`config.mk`:
```
export PLATFORM = ihp-sg13g2
export DESIGN_NAME = pipeline_ctrl
export DESIGN_NICKNAME = d
export VERILOG_FILES = /design/src/rtl/pipeline_ctrl_pkg.sv /design/src/rtl/pipeline_ctrl_sat_counter.sv /design/src/rtl/pipeline_ctrl.sv
export SDC_FILE = /design/constraint.sdc
export NUM_CORES = 1
export LEC_CHECK = 0
export BUFFER_PORTS_ARGS = -buffer_cell sg13g2_buf_2
export CORE_ASPECT_RATIO = 0.7
export CORE_MARGIN = 20
export CORE_UTILIZATION = 30
export DETAILED_ROUTE_END_ITERATION = 6
export PLACE_DENSITY = 0.55
export SYNTH_ARGS = -nofsm -noshare
export SYNTH_HDL_FRONTEND = slang
export SYNTH_HIERARCHICAL = 1
export SYNTH_SLANG_ARGS = --single-unit
```
`constraint.sdc`:
```
create_clock -name clock_in -period 4.4 [get_ports clock_in]
set_input_delay 0.66 -clock clock_in [delete_from_list [all_inputs] [get_ports clock_in]]
set_output_delay 0.66 -clock clock_in [all_outputs]
set_load 0.005 [all_outputs]
```
`src/rtl/pipeline_ctrl_pkg.sv`:
```
// Shared types and defaults for the Core101 stall/flush sequencer.
package pipeline_ctrl_pkg;

    typedef enum logic [2:0] {
        RUN       = 3'd0,
        IMEM_WAIT = 3'd1,
        LSU_WAIT  = 3'd2,
        FLUSH     = 3'd3,
        DRAIN     = 3'd4,
        HALT      = 3'd5
    } state_t;

    localparam int FLUSH_CYCLES_DEF = 1;
    localparam int DRAIN_CYCLES_DEF = 4;

    typedef struct packed {
        logic pc;
        logic if_id;
        logic id_is;
        logic is_ex;
        logic ex_wb;
    } sets_t;

endpackage

```
`src/rtl/pipeline_ctrl_sat_counter.sv`:
```
// Saturating up-counter with synchronous clear, for perf counters.
module sat_counter #(
    parameter int W = 16
) (
    input  logic         clk,
    input  logic         clr,
    input  logic         en,
    output logic [W-1:0] count
);

    always_ff @(posedge clk) begin
        if (clr) begin
            count <= '0;
        end else if (en && (count != {W{1'b1}})) begin
            count <= count + 1'b1;
        end
    end

endmodule

```
`src/rtl/pipeline_ctrl.sv`:
```
// Stall/flush sequencer for the Core101 IF/ID/IS/EX/WB pipeline.
module pipeline_ctrl
    import pipeline_ctrl_pkg::*;
#(
    parameter int FLUSH_CYCLES = FLUSH_CYCLES_DEF,
    parameter int DRAIN_CYCLES = DRAIN_CYCLES_DEF,
    parameter int CNT_W        = 16
) (
    input  logic             clock_in,
    input  logic             reset_in,
    input  logic             imem_ready_in,
    input  logic             lsu_busy_in,
    input  logic             load_use_in,
    input  logic             bru_flush_in,
    input  logic             halt_req_in,
    input  logic             resume_in,
    output logic             pc_set_out,
    output logic             if_id_set_out,
    output logic             id_is_set_out,
    output logic             is_ex_set_out,
    output logic             ex_wb_set_out,
    output logic             if_id_flush_out,
    output logic             id_is_flush_out,
    output logic             is_ex_bubble_out,
    output logic             wb_kill_out,
    output logic             halted_out,
    output logic [2:0]       state_out,
    output logic [CNT_W-1:0] stall_cnt_out
);

    localparam logic [3:0] FLUSH_LD = 4'(FLUSH_CYCLES);
    localparam logic [3:0] DRAIN_LD = 4'(DRAIN_CYCLES);

    state_t     state;
    state_t     state_nx;
    logic [3:0] cnt;
    logic [3:0] cnt_nx;
    sets_t      sets;
    logic       if_id_flush;
    logic       id_is_flush;
    logic       bubble;
    logic       kill;
    logic       stall_en;

    always_comb begin
        state_nx    = state;
        cnt_nx      = cnt;
        sets        = '1;
        if_id_flush = 1'b0;
        id_is_flush = 1'b0;
        bubble      = 1'b0;
        kill        = 1'b0;
        unique case (state)
            RUN: begin
                if (bru_flush_in) begin
                    if_id_flush = 1'b1;
                    id_is_flush = 1'b1;
                    cnt_nx      = FLUSH_LD;
                    state_nx    = FLUSH;
                end else if (lsu_busy_in) begin
                    sets     = '0;
                    kill     = 1'b1;
                    state_nx = LSU_WAIT;
                end else if (load_use_in) begin
                    sets.pc    = 1'b0;
                    sets.if_id = 1'b0;
                    sets.id_is = 1'b0;
                    bubble     = 1'b1;
                end else if (!imem_ready_in) begin
                    sets.pc     = 1'b0;
                    if_id_flush = 1'b1;
                    state_nx    = IMEM_WAIT;
                end else if (halt_req_in) begin
                    cnt_nx   = DRAIN_LD;
                    state_nx = DRAIN;
                end
            end
            IMEM_WAIT: begin
                if (bru_flush_in) begin
                    if_id_flush = 1'b1;
                    id_is_flush = 1'b1;
                    cnt_nx      = FLUSH_LD;
                    state_nx    = FLUSH;
                end else if (imem_ready_in) begin
                    state_nx = RUN;
                end else begin
                    sets.pc     = 1'b0;
                    if_id_flush = 1'b1;
                end
            end
            LSU_WAIT: begin
                if (lsu_busy_in) begin
                    sets = '0;
                    kill = 1'b1;
                end else begin
                    state_nx = RUN;
                end
            end
            FLUSH: begin
                // IFU refetches from the redirect target while IF/ID stays clear
                if_id_flush = 1'b1;
                cnt_nx      = cnt - 4'd1;
                if (cnt <= 4'd1) begin
                    state_nx = RUN;
                end
            end
            DRAIN: begin
                if (bru_flush_in) begin
                    if_id_flush = 1'b1;
                    id_is_flush = 1'b1;
                    cnt_nx      = DRAIN_LD;
                end else begin
                    sets.pc     = 1'b0;
                    if_id_flush = 1'b1;
                    cnt_nx      = cnt - 4'd1;
                    if (cnt <= 4'd1) begin
                        state_nx = HALT;
                    end
                end
            end
            HALT: begin
                sets = '0;
                kill = 1'b1;
                if (resume_in) begin
                    state_nx = RUN;
                end
            end
            default: state_nx = RUN;
        endcase
        if (reset_in) begin
            sets        = '0;
            if_id_flush = 1'b1;
            id_is_flush = 1'b1;
            bubble      = 1'b0;
            kill        = 1'b1;
        end
    end

    always_ff @(posedge clock_in) begin
        if (reset_in) begin
            state <= RUN;
            cnt   <= '0;
        end else begin
            state <= state_nx;
            cnt   <= cnt_nx;
        end
    end

    assign stall_en = (sets != '1) && (state != HALT);

    sat_counter #(.W(CNT_W)) stall_ctr (
        .clk   (clock_in),
        .clr   (reset_in),
        .en    (stall_en),
        .count (stall_cnt_out)
    );

    assign pc_set_out       = sets.pc;
    assign if_id_set_out    = sets.if_id;
    assign id_is_set_out    = sets.id_is;
    assign is_ex_set_out    = sets.is_ex;
    assign ex_wb_set_out    = sets.ex_wb;
    assign if_id_flush_out  = if_id_flush;
    assign id_is_flush_out  = id_is_flush;
    assign is_ex_bubble_out = bubble;
    assign wb_kill_out      = kill;
    assign halted_out       = (state == HALT) && !reset_in;
    assign state_out        = state;

endmodule

```
`ihp-sg13g2_excerpts/config.mk`:
```
# Excerpt of ihp-sg13g2/config.mk
# A value set with ?= is a default, which the design's own settings replace.
export DONT_USE_CELLS += \
sg13g2_lgcp_1 \
sg13g2_sighold \
sg13g2_slgcp_1 \
sg13g2_dfrbp_2
export IO_PLACER_V ?= Metal2
export IO_PLACER_H ?= Metal3
export CORE_MARGIN ?= 17.5
export PLACE_DENSITY ?= 0.65
export MIN_ROUTING_LAYER    ?= Metal2
export MAX_ROUTING_LAYER    ?= Metal5
```
`ihp-sg13g2_excerpts/tech.lef`:
```
# Excerpt of ihp-sg13g2/lef/sg13g2_tech.lef
LAYER Metal1
  TYPE ROUTING ;
  DIRECTION HORIZONTAL ;
  PITCH 0.42 ;
  WIDTH 0.16 ;
END Metal1
LAYER Metal2
  TYPE ROUTING ;
  DIRECTION VERTICAL ;
  PITCH 0.48 ;
  WIDTH 0.20 ;
END Metal2
LAYER Metal3
  TYPE ROUTING ;
  DIRECTION HORIZONTAL ;
  PITCH 0.42 ;
  WIDTH 0.20 ;
END Metal3
LAYER Metal4
  TYPE ROUTING ;
  DIRECTION VERTICAL ;
  PITCH 0.48 ;
  WIDTH 0.20 ;
END Metal4
LAYER Metal5
  TYPE ROUTING ;
  DIRECTION HORIZONTAL ;
  PITCH 0.42 ;
  WIDTH 0.20 ;
END Metal5
# Excerpt of ihp-sg13g2/lef/sg13g2_stdcell.lef
SITE CoreSite
  CLASS CORE ;
  SIZE 0.48 BY 3.78 ;
END CoreSite
```
`ihp-sg13g2_excerpts/setRC.tcl`:
```
# Excerpt of ihp-sg13g2/setRC.tcl
# kohm/um and pF/um, for estimates until the routed wires are extracted.
set_layer_rc -layer Metal2 -resistance 2.53519E-03 -capacitance 1.69121E-04
set_layer_rc -layer Metal3 -resistance 1.54329E-03 -capacitance 1.82832E-04
set_layer_rc -layer Metal4 -resistance 6.31424E-04 -capacitance 1.66454E-04
set_layer_rc -layer Metal5 -resistance 6.84051E-04 -capacitance 8.57431E-05
set_wire_rc -signal -resistance 2.07259E-03 -capacitance 1.73072E-04
set_wire_rc -clock -resistance 2.48603E-03 -capacitance 1.44812E-04
```
`ihp-sg13g2_excerpts/cells.lib`:
```
/* An excerpt, not the whole library; the values are those that the flow read. Cells: for some kinds
   of gate, the type with the most instances after synthesis of run 1. It also covers part of the
   worst setup path after layout of run 1. Some of that path's arcs have their delay table, in full.
   Everything else is left out. */
/* ihp-sg13g2/lib/sg13g2_stdcell_typ_1p20V_25C.lib */
library (sg13g2_stdcell_typ_1p20V_25C) {
  delay_model : table_lookup;
  capacitive_load_unit (1,pf);
  leakage_power_unit : "1pW";
  time_unit : "1ns";
  voltage_unit : "1V";
  nom_temperature : 25;
  nom_voltage : 1.2;
  operating_conditions (sg13g2_stdcell_typ_1p20V_25C) {
    process : 1;
    temperature : 25;
    voltage : 1.2;
  }
  lu_table_template (TIMING_DELAY_7x7ds1) {
    variable_1 : input_net_transition;
    variable_2 : total_output_net_capacitance;
  }
  cell (sg13g2_a21oi_1) {
    area : 9.072;
    cell_leakage_power : 114.477;
    pin (Y) {
      direction : "output";
      function : "!((A1*A2)+B1)";
    }
    pin (A1) {
      direction : "input";
      capacitance : 0.00301392;
      rise_capacitance : 0.00298592;
      fall_capacitance : 0.00304192;
    }
    pin (A2) {
      direction : "input";
      capacitance : 0.00304949;
      rise_capacitance : 0.00309582;
      fall_capacitance : 0.00300316;
    }
    pin (B1) {
      direction : "input";
      capacitance : 0.00287829;
      rise_capacitance : 0.0029488;
      fall_capacitance : 0.00280779;
    }
  }
  cell (sg13g2_buf_1) {
    area : 7.2576;
    pin (X) {
      direction : "output";
      function : "A";
      timing () {
        related_pin : "A";
        timing_sense : positive_unate;
        timing_type : combinational;
        cell_rise (TIMING_DELAY_7x7ds1) {
          index_1 ("0.0186, 0.0966, 0.174, 0.3294, 0.6408, 1.263, 2.5074");
          index_2 ("0.001, 0.0234, 0.039, 0.0648, 0.108, 0.18, 0.3");
          values ( \
            "0.0497009, 0.115315, 0.158891, 0.230819, 0.350969, 0.551218, 0.884669", \
            "0.0829743, 0.149228, 0.192875, 0.26469, 0.385024, 0.585176, 0.91895", \
            "0.103788, 0.170779, 0.214343, 0.286279, 0.406452, 0.606907, 0.940268", \
            "0.132908, 0.202704, 0.246186, 0.317797, 0.437829, 0.63809, 0.971759", \
            "0.172056, 0.249008, 0.292117, 0.363637, 0.483223, 0.683356, 1.01661", \
            "0.224761, 0.315172, 0.358203, 0.429152, 0.5489, 0.747993, 1.08054", \
            "0.295565, 0.406667, 0.45348, 0.525325, 0.64542, 0.845755, 1.1786" \
          );
        }
      }
    }
    pin (A) {
      direction : "input";
      capacitance : 0.00226339;
      rise_capacitance : 0.00229273;
      fall_capacitance : 0.00223405;
    }
  }
  cell (sg13g2_dfrbpq_1) {
    area : 48.9888;
    cell_leakage_power : 510.516;
    pin (Q) {
      direction : "output";
      function : "IQ";
    }
    pin (CLK) {
      direction : "input";
      capacitance : 0.00276968;
      rise_capacitance : 0.00296935;
      fall_capacitance : 0.00253673;
    }
    pin (D) {
      direction : "input";
      capacitance : 0.00141962;
      rise_capacitance : 0.00140953;
      fall_capacitance : 0.00142972;
    }
    pin (RESET_B) {
      direction : "input";
      capacitance : 0.00508666;
      rise_capacitance : 0.00509659;
      fall_capacitance : 0.00507838;
    }
    ff (IQ,IQN) {
      clear : "RESET_B'";
      clocked_on : "CLK";
      next_state : "D";
    }
  }
  cell (sg13g2_inv_4) {
    area : 10.8864;
    pin (Y) {
      direction : "output";
      function : "!(A)";
      timing () {
        related_pin : "A";
        timing_sense : negative_unate;
        timing_type : combinational;
        cell_fall (TIMING_DELAY_7x7ds1) {
          index_1 ("0.0186, 0.0966, 0.174, 0.3294, 0.6408, 1.263, 2.5074");
          index_2 ("0.001, 0.0936, 0.156, 0.2592, 0.432, 0.72, 1.2");
          values ( \
            "0.0162646, 0.0721143, 0.106943, 0.164463, 0.260761, 0.421334, 0.688736", \
            "0.0319803, 0.117677, 0.155566, 0.214491, 0.310953, 0.471342, 0.73874", \
            "0.0399339, 0.151627, 0.196367, 0.260684, 0.359729, 0.520436, 0.787565", \
            "0.0498548, 0.202455, 0.260076, 0.338028, 0.4494, 0.616963, 0.884761", \
            "0.0632911, 0.277363, 0.355427, 0.458509, 0.59727, 0.791468, 1.07765", \
            "0.0809626, 0.381209, 0.492814, 0.63427, 0.822692, 1.06998, 1.41155", \
            "0.10351, 0.516585, 0.67809, 0.883321, 1.14304, 1.48649, 1.93155" \
          );
        }
      }
    }
    pin (A) {
      direction : "input";
      capacitance : 0.0112211;
      rise_capacitance : 0.0114223;
      fall_capacitance : 0.0110198;
    }
  }
  cell (sg13g2_nor2_1) {
    area : 7.2576;
    cell_leakage_power : 82.9235;
    pin (Y) {
      direction : "output";
      function : "!(A+B)";
    }
    pin (A) {
      direction : "input";
      capacitance : 0.00304068;
      rise_capacitance : 0.00301218;
      fall_capacitance : 0.00306918;
    }
    pin (B) {
      direction : "input";
      capacitance : 0.00291906;
      rise_capacitance : 0.00299277;
      fall_capacitance : 0.00284534;
    }
  }
  cell (sg13g2_o21ai_1) {
    area : 9.072;
    cell_leakage_power : 126.64;
    pin (Y) {
      direction : "output";
      function : "!((A1+A2)*B1)";
    }
    pin (A1) {
      direction : "input";
      capacitance : 0.00337155;
      rise_capacitance : 0.00346418;
      fall_capacitance : 0.00327892;
    }
    pin (A2) {
      direction : "input";
      capacitance : 0.0033406;
      rise_capacitance : 0.00352754;
      fall_capacitance : 0.00315366;
    }
    pin (B1) {
      direction : "input";
      capacitance : 0.00320963;
      rise_capacitance : 0.00329962;
      fall_capacitance : 0.00311964;
    }
  }
}
```
### After elaboration in Yosys (flattened, before gate mapping)

Index checks and enable logic that the tools add are counted.

* equality and inequality tests: 21
* reductions and logical operators: 10
* add/subtract/negate cells: 2
* muxes and demuxes: 51
* $lt $le $gt $ge: 1

Operators by type and width (count)
* 3-bit two-way mux: 13
* 4-bit two-way mux: 7
* 1-bit two-way mux: 20
* 3-bit != test (second input constant): 6
* 3-bit case mux with 6 select lines: 1
* 16-bit by 1-bit adder with 16-bit output (second input constant): 1
* 16-bit != test (second input constant): 1
* 4-bit case mux with 4 select lines: 1
* 5-bit two-way mux: 3
* 2-bit != test (second input constant): 6
* 4-bit case mux with 3 select lines: 1
* 5-bit != test (second input constant): 2
* 8-bit AND reduction: 1
* 3-bit by 2-bit == test with 1-bit output (second input constant): 2
* 3-bit == test (second input constant): 2
* 1-bit case mux with 3 select lines: 2
* 6-bit AND reduction: 1
* 1-bit case mux with 5 select lines: 1
* 4-bit by 1-bit <= comparator with 1-bit output (second input constant): 1
* 2-bit two-way mux: 2
* 4-bit != test (second input constant): 1
* 4-bit nonzero test: 1
* 4-bit by 1-bit subtractor with 4-bit output (second input constant): 1
* 3-bit by 1-bit == test with 1-bit output (second input constant): 1
* other kinds (5): 7

* input port bits: 8
* word-level logic and storage cells: 88
* bits in registers: 23
* output and inout bits: 29

### Depth between registers and ports, before layout

Gate-level depths: netlist of run 1.

* word-level depth: 9
* depth in mapped cells: 11
* mapped depth without buffers: 9

### Modules after synthesis

The synthesis of run 1 kept the hierarchy.

Modules (own cells, without submodules)
* sat_counter: cells each 96, instances 1, area an instance 1571.3 µm², sequential area each 783.8 µm²
* pipeline_ctrl: cells each 123, instances 1, area an instance 1560.2 µm², sequential area each 342.9 µm²

### Worst setup path before layout of run 1

No wires, ideal clock.

* path type: input -> register
* from: input port bru_flush_in
* to: register stall_ctr.count[11]
* library setup time: 0.122 ns
* data arrival time: 1.706 ns
* setup slack: 2.572 ns
* data required time: 4.278 ns
* cell stages on the path: 10
* buffers on the path: 1
* path through: buf_16 > inv_4 > a221oi_1 > o21ai_1 > a21oi_1 > nor2_1 > nand2_1 > nor3_2 > and2_1 > mux2_1

* longest elaborated chain between the ends: 6
* elaborated cells on any way between the ends: 9
* those cells by class: eq/ne: 1; mux: 6; reduce/logical: 2

Ends and longest elaborated chain
* from (decl): RTL line pipeline_ctrl.sv:14 `input logic bru_flush_in,`
* 1-bit two-way mux (tied with other cells): RTL line pipeline_ctrl.sv:108 `if (bru_flush_in) begin`
* 1-bit case mux with 5 select lines *: RTL line pipeline_ctrl.sv:53 `unique case (state)`
* 5-bit two-way mux *: RTL line pipeline_ctrl.sv:130 `if (reset_in) begin`
* via pc_set_out: RTL line pipeline_ctrl.sv:17 `output logic pc_set_out,`
* 5-bit != test *: RTL line pipeline_ctrl.sv:149 `assign stall_en = (sets != '1) && (state != HALT);`
* 1-bit logical AND *: RTL line pipeline_ctrl.sv:149
* via stall_en: RTL line pipeline_ctrl.sv:43 `logic stall_en;`
* 1-bit logical AND *: RTL line pipeline_ctrl_sat_counter.sv:14 `end else if (en && (count != {W{1'b1}})) begin`
* to (signal assigned): RTL line pipeline_ctrl_sat_counter.sv:15 `count <= count + 1'b1;`
* to (decl): RTL line pipeline_ctrl_sat_counter.sv:8 `output logic [W-1:0] count`

The timed path passes the listed nets; every way through them passes the cells marked *.
A chain may end at the register's enable or synchronous reset.

### Worst setup path after layout of run 1

* from: input port bru_flush_in
* to: output port id_is_set_out

* longest elaborated chain between the ends: 3

Ends and longest elaborated chain
* 5-bit two-way mux: RTL line pipeline_ctrl.sv:55 `if (bru_flush_in) begin`
* 4-bit case mux with 3 select lines: RTL line pipeline_ctrl.sv:53
* 5-bit two-way mux: RTL line pipeline_ctrl.sv:130
* to (decl): RTL line pipeline_ctrl.sv:19 `output logic id_is_set_out,`

Every way passes these cells.

### The excerpt's cells in the synthesized netlist of run 1

Cells by type
* o21ai_1: count 24, area 217.7 µm²
* dfrbpq_1: count 23, area 1126.7 µm²
* a21oi_1: count 22, area 199.6 µm²
* nor2_1: count 19, area 137.9 µm²
* buf_1: count 3, area 21.8 µm²
* inv_4: count 2, area 21.8 µm²
* types not in the excerpt (33): count 126, area 1406.0 µm²
* all cells: count 219, area 3131.5 µm²

### Slew, load and delay along the final worst setup path of run 1

With extracted wires. A load is pins plus wire; the timer also models wire resistance, so a delay can differ from the table's value at that load.

* path type: input -> output
* arrival at the input port: 0.6600 ns

Arcs
* buf_2: timing arc A->X, edges rise->rise, wire delay to the input 0.0000 ns, input slew 0.0001 ns, output load 0.0207 pF, arc delay 0.0770 ns
* buf_1: timing arc A->X, edges rise->rise, wire delay to the input 0.0002 ns, input slew 0.0512 ns, output load 0.0448 pF, arc delay 0.1889 ns
* inv_4: timing arc A->Y, edges rise->fall, wire delay to the input 0.0005 ns, input slew 0.1873 ns, output load 0.0262 pF, arc delay 0.0720 ns
* nor2_1: timing arc B->Y, edges fall->rise, wire delay to the input 0.0002 ns, input slew 0.0516 ns, output load 0.0239 pF, arc delay 0.1856 ns
* o21ai_1: timing arc A1->Y, edges rise->fall, wire delay to the input 0.0002 ns, input slew 0.2115 ns, output load 0.0142 pF, arc delay 0.1673 ns
* nor2_1: timing arc A->Y, edges fall->rise, wire delay to the input 0.0002 ns, input slew 0.1187 ns, output load 0.0070 pF, arc delay 0.1076 ns
* buf_2: timing arc A->X, edges rise->rise, wire delay to the input 0.0000 ns, input slew 0.0824 ns, output load 0.0096 pF, arc delay 0.1000 ns

* data arrival time: 1.5601 ns
* data required time: 3.7400 ns
* setup slack: 2.1799 ns

==> results.md, run 1 <==
- Ys flop type: dfrbpq_1
- Status: finished clean
- Mean Syn Cell Area: 14.3 um^2
- Cells on worst reg2reg path: 10
- Io pins: 37
- Metal2 Routed Length: 3140 um
- Cell Area, Synth: 3130 um^2
- Filler Cell Count: 647
- Die Ht: 125 um
- Leakage Power: 393 nW
- TAP cells: 0
- DR WL Metal3: 3080 um
- Placed cell count: about 280
- Fin Clk Skew: just under 0.004 ns
- Synth cell types: 39
- Total setup buffers inserted after CTS: 0
- Pins over their fanout limit: 0
- CP cell instances: buf_2, buf_1, inv_4, nor2_1, o21ai_1, nor2_1, buf_2
- Die footprint: 20300 um^2
- R2R Path End: stall_ctr/count[9]
- Crit end category: primary output
- Share of cells above drive strength 1: 20.1%
- CP startpoint: bru_flush_in
- Row cnt: 21
- Critical path startpoint category: primary input
- Vias in the first global route: between 1500 and 2000
- Core area: 9680 um^2
- WL final: ~6300 um
- Synthesized flop and latch total: 23
- Hold_sp: stall_ctr/count[10]
- Largest delay share family, worst path: buffers and inverters
- CP bufs+invs: 4
- Worst-Margin Slew: 0.302 ns
- Kind of critical path: primary input to primary output
- Via count: 1653
- R2r setup slk: 2.66 ns
- Largest net degree at the start of global routing: 9
- Die W: 162 um
- TritonCTS Buffers: 5
- Final hold violations: 0
- Synth Warn #: 4
- Final Net Count: 292
- Mapped Cells: 219
- Slew Limit Fails: 0
- I/O Buffers: 36
- Hold WS: 0.324 ns
- DP HPWL: 5100 um
- CTS max path bufs: 2
- RSZ-0062 raised after global routing: no
- Root buf cell: buf_4
- Crit path DAT: around 1.6 ns
- Period utilization: 50.5%
- Iter 0 DRT Violations: 60
- Grt ovf: 0
- Drt pass-1 iters: 4
- R2r startpoint: state_out[2]
- Metal4 WL: 59 um
- Critical path fanouts, max: 7
- Worst Hold Depth: 2
- Antenna cells: 0
- PwrDens: 140 nW/um^2
- Fin cells: 283
- Final std cell area, no fill: 3560 um^2
- Data required, critical path: between 3 and 4 ns
- All-Layer GR Usage: 4.21%
- First-pass GRT wire length: ~9900 um
- Slowest cell delay on critical path: about 0.19 ns
- Area Overhead vs Synth: 13.7%
- Worst min-delay path class: flop to flop
- Clk Latency, worst-skew pair: 0.19 ns
- Wire per inst: ~22 um
- Peak VDD IR: between 1 and 1.5 mV
- Slew HR: 88.0%
- Post-DR vias/cell: 5.84
- Initial Util: 32.4%
- Detail Route Antenna Nets: 0
- Hold Buf Count CTS: 0
- F_max: 450 MHz
- Final setup viols: 0
- Worst hold endpoint: stall_ctr/count[10]
- Post-Route Setup TNS: 0 ns
- GP Congestion: 0.464
- Part of the Yosys area used for sequential elements: 36.0%
- Worst-path clk slew: 0.04 ns
- CTS sink count: 23
- Initial antenna violation count: 0
- Placed Area: 3480 um^2
- CP max-delay cell: buf_1
- Max cap viols: 0
- Htree depth: 2
- CTS resizes: 0
- CTS tree: built
- # DRC: 0
- Minimum clock period: 2.22 ns
power by group:
group | switching, mW | internal, mW
Clock | 0.0442 | 0.0426
Combinational | 0.0621 | 0.0445
Sequential | 0.00882 | 0.297
per-layer routing:
metal	track usage (%)	share of wire [%]	vias up
Metal1	-	-	900
Metal2	9.35	50	731
Metal3	7.67	49	22
Metal4	0	0.94	0
Metal5	0	0	-
how the worst max path moves through the flow:
| stage | endpoint | slack (ns) | cells after the start |
|---|---|---|---|
| floorplan | stall_ctr/count[11] | 2.57 | 10 |
| global placement | id_is_set_out | 2.22 | 7 |
| detailed placement | stall_ctr/count[11] | 2.17 | 11 |
| CTS | id_is_set_out | 2.22 | 7 |
| global route | id_is_set_out | 2.09 | 7 |
| finish | id_is_set_out | 2.18 | 7 |
cell type report:
type,count,area (um^2),area share (%)
inverters,16,99.8,2.80
multi-input cells,168,1680,47.3
clock inverters,1,5.44,0.153
tie cells,23,167,4.69
clock buffers,5,72.6,2.04
flip-flops and latches,23,1130,31.6
repair buffers,47,406,11.4
through the flow:
| stage | setup slack (ns) | power, mW | util, % |
|---|---|---|---|
| floorplan | 2.57 | 0.391 | - |
| global placement | 2.22 | 0.418 | 36.0 |
| detailed placement | 2.17 | 0.416 | 36.0 |
| CTS | 2.22 | 0.504 | 36.8 |
| global route | 2.09 | 0.526 | 36.8 |
| finish | 2.18 | 0.500 | 36.8 |
cell families after synthesis:
logic type,after synthesis,synth area share (%)
muxes,5,2.90
AOI/OAI and AO/OA,59,18.7
other,2,0.464
buffers and inverters,26,9.79
and+or+nand+nor,104,32.2
DFF,23,36.0
cell usage in the layout, fill, tap and decap left out, types with 8 or more instances in the layout:
cell	n
a21oi_1	22
buf_1	11
buf_2	36
dfrbpq_1	23
inv_1	14
nand2_1	14
nand3_1	10
nor2_1	19
nor3_1	8
o21ai_1	24
tiehi	23
sequential cells by signal, summed over array words and instances, names as in the netlist:
register	count
stall_ctr/count	16
state_out	3
cnt	4
worst reg2reg max path, stage delays in order (launching register included):
cell      delay, ns
dfrbpq_1       0.19
buf_1          0.14
nor2_1         0.14
nand2_1        0.12
o21ai_1        0.06
a21oi_1        0.09
nor2_1         0.20
nand2_1        0.18
nor3_2         0.19
nand3b_1       0.16
mux2_1         0.16
Yosys cell counts, drive strengths merged (5+ instances only):
master / n / area share, %
nand3: 10 / 2.9
inv: 16 / 3.2
buf: 10 / 6.6
nand2b: 7 / 2.2
o21ai: 24 / 7.0
a221oi: 5 / 2.3
dfrbpq: 23 / 36
nor2: 21 / 5.1
a21oi: 22 / 6.4
nor3: 10 / 3.4
and2: 6 / 1.8
nand2: 15 / 3.6
nor2b: 8 / 2.4
nor4: 6 / 2.8
mux2: 5 / 2.9
nand4: 6 / 2.1
Note: power is estimated with default switching activity, not from simulation.
==> run 2, diff against run 1 <==
PLACE_DENSITY = 0.57   (was 0.55)
clock period = 1.85 ns   (was 4.4 ns; I/O delays follow)
==> run 2 against run 1 <==
Compared with the run above:
- via count increased by 3.0%
- flip-flop and latch count did not move
- final cell count unchanged
- cell area grew 0.15%
- clock power increased by 140%
- die area unchanged
- global-route usage rose by 0.083 points
- sequential power increased by 140%
- register-to-register slack got worse by 2.5 ns
- wire length grew 0.37%
- critical path type is now flop to flop
- highest routed layer unchanged
==> results.md, run 2 (synthesized netlist as in run 1, its figures left out) <==
- Status: finished clean
- Commonest non-fill, non-tap cell in the layout: buf_2
- Worst min-delay path class: flop to flop
- Row cnt: 21
- Post-DR vias/cell: between 6 and 7
- Most frequent cells in the layout: buf_2 (37), o21ai_1 (24), dfrbpq_1 (23), tiehi (23), a21oi_1 (22)
- Hold Buf Count CTS: 0
- CTS sink count: 23
- Metal2 Routed Length: ~3200 um
- Initial Util: 32.4%
- Multi-input gate area: 1690 um^2
- Core area: just under 10000 um^2
- Clock power frac: 17.5%
- Fin Clk Skew: 0.00221 ns
- Antenna cells: 0
- Total setup buffers inserted after CTS: 0
- Wire per inst: 22.3 um
- Worst-path clk slew: 0.04 ns
- Crit path DAT: 1.73 ns
- Period utilization: roughly nine tenths
- CTS max path bufs: 2
- Final setup viols: 0
- Largest net degree at the start of global routing: 9
- Area Overhead vs Synth: 13.9%
- Leakage Power: approximately 390 nW
- DR WL Metal3: 3000 um
- Detail Route Antenna Nets: 0
- Post-Route Setup TNS: 0 ns
- Worst-Margin Slew: a little under 0.3 ns
- Crit end category: flop
- Slew HR: 88.3%
- Sequential cell area: 1130 um^2
- Die W: 162 um
- Slew Limit Fails: 0
- Clk Latency, worst-skew pair: ~0.19 ns
- GP Congestion: about 0.45
- TAP cells: 0
- Iter 0 DRT Violations: 71
- Metal4 WL: about 77 um
- Flop pwr share: ~60%
- Vias in the first global route: 1732
- # DRC: 0
- Max reg flops: 16
- Peak VDD IR: 2.88 mV
- Sw Share: 23.2%
- Kind of critical path: flop to flop
- Max cap viols: 0
- Via count: ~1700
- R2r setup slk: 0.20 ns
- Pint: 915 uW
- CTS resizes: 0
- All-Layer GR Usage: 4.29%
- Filler Cell Count: 645
- Minimum clock period: 1.65 ns
- Placed Area: 3490 um^2
- Initial antenna violation count: 0
- TritonCTS Buffers: 5
- Die Ht: 125 um
- PwrDens: 334 nW/um^2
- Tot Pwr: between 1 and 1.5 mW
- Final Net Count: 292
- Drt pass-1 iters: 4
- Root buf cell: buf_4
- DR top layer: Metal4
- Htree depth: 2
- WL final: 6310 um
- Critical path fanouts, max: 7
- DP HPWL: 5090 um
- NetSw: 277 uW
- Data required, critical path: 1.93 ns
- Die footprint: 20300 um^2
- CTS tree: built
- Grt ovf: 0
- Gate power share: 21.0%
- Critical path startpoint category: flop
- F_max: 605 MHz
- Share of cells above drive strength 1: 20.8%
- Worst Hold Depth: 2
- RSZ-0062 raised after global routing: no
- Io pins: 37
- First-pass GRT wire length: 10200 um
- I/O Buffers: 36
- Cells on worst reg2reg path: 9
- Final std cell area, no fill: ~3600 um^2
- Largest reg by FF count: stall_ctr/count
- Pins over their fanout limit: 0
- Final hold violations: 0
[run 2: cell types whose count changed in the layout (fill, tap and decap cells not counted)]
cell,delta
buf_1,-1
nor2_1,-1
nor2_2,+1
buf_2,+1
[run 2: power groups by stage]
| stage | Sequential [mW] | Combinational, mW | Clock [mW] |
|---|---|---|---|
| floorplan | 0.731 | 0.199 | 0 |
| global placement | 0.743 | 0.249 | 0 |
| detailed placement | 0.742 | 0.246 | 0 |
| CTS | 0.733 | 0.248 | 0.216 |
| global route | 0.735 | 0.279 | 0.237 |
| finish | 0.734 | 0.250 | 0.208 |
[run 2: path summary, 6_finish.rpt]
check	from	end
worst max register to register	state_out[2]	stall_ctr/count[9]
worst min register to register	stall_ctr/count[10]	stall_ctr/count[10]
worst min-delay path	stall_ctr/count[10]	stall_ctr/count[10]
worst max-delay path	state_out[2]	stall_ctr/count[9]
[run 2: area by class of cell]
class,count,share of cell area [%]
inverter,16,2.80
multi-input combinational,168,47.3
sequential,23,31.6
clock inverter,1,0.153
timing repair buffer,47,11.4
clock buffer,5,2.03
tie,23,4.68
[run 2: worst max-delay path: stages (launching register included)]
cell,delay (ns)
dfrbpq_1,0.24
buf_1,0.18
a221oi_1,0.11
o21ai_1,0.10
a21oi_1,0.11
nor2_2,0.14
nand2_1,0.15
nor3_2,0.19
nand3b_1,0.16
mux2_1,0.16
[run 2: stage by stage]
| step | hold WS (ns) | util (%) | setup slack (ns) | std cells |
|---|---|---|---|---|
| after detailed placement | 0.311 | 36.0 | 0.167 | 277 |
| final | 0.322 | 36.9 | 0.198 | 283 |
| after CTS | 0.325 | 36.8 | 0.150 | 283 |
| after floorplan | 0.291 | - | 0.320 | 240 |
| after global routing | 0.358 | 36.9 | 0.0859 | 283 |
| after global placement | 0.319 | 36.0 | 0.206 | 277 |
[run 2: routing by layer]
| layer | global-route usage (%) | vias to the layer above |
|---|---|---|
| Metal1 | - | 903 |
| Metal2 | 9.95 | 776 |
| Metal3 | 7.50 | 24 |
| Metal4 | 0 | 0 |
| Metal5 | 0 | - |
==> run 3, diff against run 2 <==
CELL_PAD_IN_SITES_DETAIL_PLACEMENT = 1   (was default)
CELL_PAD_IN_SITES_GLOBAL_PLACEMENT = 2   (was default)
HOLD_SLACK_MARGIN = 0.02   (was default)
PLACE_DENSITY = 0.8   (was 0.57)
==> run 3 against run 2 <==
Compared with the run above:
- flip-flop and latch count unchanged
- core utilization fell by 0.094 points
- fmax grew 1.0%
- non-clock buffer count is 1 lower
- combinational power is 4% higher
- first-iteration DRC count is 24% lower
- clock power increased by 3%
- via count up 0.29%
- wire length increased by 13%
- worst hold slack improved by 0.0055 ns
==> results.md, run 3 (synthesized netlist as in run 1, its figures left out) <==
- Status: finished clean
- Minimum clock period: 1.64 ns
- I/O Buffers: 36
- Largest net degree at the start of global routing: 9
- Finished Core Util: 36.8%
- All-Layer GR Usage: 4.86%
- Grt ovf: 0
- Peak VDD IR: 4.77 mV
- Final setup viols: 0
- Max reg flops: 16
- Total setup buffers inserted after CTS: 0
- CTS sink count: 23
- Largest reg by FF count: stall_ctr/count
- WL final: 7120 um
- Via count: ~1700
- Pins over their fanout limit: 0
- Leakage Power: 368 nW
- Worst-Margin Slew: 0.267 ns
- Placed cell count: 276
- Wire per inst: roughly 25 um
- PwrDens: 339 nW/um^2
- Hold WS: between 0.3 and 0.4 ns
- Die Ht: 125 um
- Kind of critical path: flop to flop
- Share of cells above drive strength 1: 20.6%
- Crit end category: flop
- Cells on worst reg2reg path: 9
- R2r startpoint: state_out[0]
- # DRC: 0
- Hold_sp: stall_ctr/count[10]
- Initial Util: about 32%
- GP Congestion: 0.460
- Drt pass-1 iters: 4
- R2r setup slk: 0.21 ns
- Iter 0 DRT Violations: 54
- Vias in the first global route: 1852
- Post-Route Setup TNS: 0 ns
- RSZ-0062 raised after global routing: no
- Die footprint: about 20000 um^2
- Worst hold endpoint: stall_ctr/count[10]
- Final Net Count: approximately 290
- Area Overhead vs Synth: 13.6%
- Commonest non-fill, non-tap cell in the layout: buf_2
- TritonCTS Buffers: 5
- CTS max path bufs: 2
- Slew HR: 89.4%
- Crit path DAT: about 1.7 ns
- Htree depth: 2
- Fin cells: 282
- Critical path fanouts, max: 7
- Worst-path clk slew: about 0.040 ns
- Max cap viols: 0
- Final std cell area, no fill: around 3600 um^2
- Detail Route Antenna Nets: 0
- CP startpoint: state_out[0]
- Worst Hold Depth: 2
- Clk Latency, worst-skew pair: about 0.20 ns
- Data required, critical path: around 1.9 ns
- Antenna cells: 0
- Final hold violations: 0
- Period utilization: 88.4%
- Post-DR vias/cell: 6.06
- Slew Limit Fails: 0
- Critical path startpoint category: flop
- Most frequent cells in the layout: buf_2 (36), o21ai_1 (24), dfrbpq_1 (23), tiehi (23), a21oi_1 (22)
- Die W: roughly 160 um
- TAP cells: 0
- First-pass GRT wire length: 11400 um
- Worst min-delay path class: flop to flop
- Row cnt: 21
- Root buf cell: buf_4
- R2R Path End: stall_ctr/count[9]
- Fin Clk Skew: 0.00672 ns
- CTS tree: built
- Core area: 9680 um^2
- DP HPWL: 5710 um
- Initial antenna violation count: 0
- Io pins: 37
- Placed Area: approximately 3500 um^2
- F_max: 612 MHz
[run 3: changes by cell type in the layout (fill, tap and decap cells not counted)]
cell	change
buf_2	-1
[run 3: area by class of cell]
cell class                 count  area (um^2)
clock buffer                   5         72.6
clock inverter                 1         5.44
fill                         734         6120
inverter                      16         99.8
multi-input combinational    168         1690
sequential                    23         1130
tie                           23          167
timing repair buffer          46          399
[run 3: repair_timing]
item                                    in CTS  in global routing
endpoints found under the setup margin       0                  1
hold buffers                                 0                  0
gates resized for setup                      0                  1
[run 3: power breakdown]
group | switching (mW) | internal, mW | total (mW)
Clock | 0.113 | 0.101 | 0.214
Combinational | 0.154 | 0.106 | 0.260
Sequential | 0.0249 | 0.706 | 0.731
[run 3: worst max-delay path, stage by stage (launching register included)]
cell and delay, ns:
dfrbpq_1 0.25, nor2_1 0.15, nand2_1 0.14, o21ai_1 0.06, a21oi_1 0.11, nor2_2 0.13
nand2_1 0.15, nor3_2 0.18, nand3b_1 0.17, mux2_1 0.18
[run 3: worst max path at each step]
stage,depth (start not counted),to,slack (ns)
floorplan,11,stall_ctr/count[11],0.32
finish,9,stall_ctr/count[9],0.21
CTS,9,stall_ctr/count[9],0.13
detailed placement,10,stall_ctr/count[11],0.15
global placement,10,stall_ctr/count[9],0.21
global route,9,stall_ctr/count[9],0.1
[run 3: routing by layer]
| layer | up-vias | share of wire [%] | track usage (%) | routed length [um] |
|---|---|---|---|---|
| Metal1 | 896 | - | - | - |
| Metal2 | 798 | 54 | 11.9 | 3850 |
| Metal3 | 14 | 45 | 7.96 | 3230 |
| Metal4 | 0 | 0.56 | 0 | 40 |
| Metal5 | - | 0 | 0 | 0 |
[run 3: metrics by stage]
step	power (mW)	setup WS, ns
2_1_floorplan	0.930	0.320
3_3_place_gp	0.997	0.206
3_5_place_dp	0.998	0.154
4_1_cts	1.22	0.134
5_1_grt	1.27	0.0973
6_report	1.21	0.215
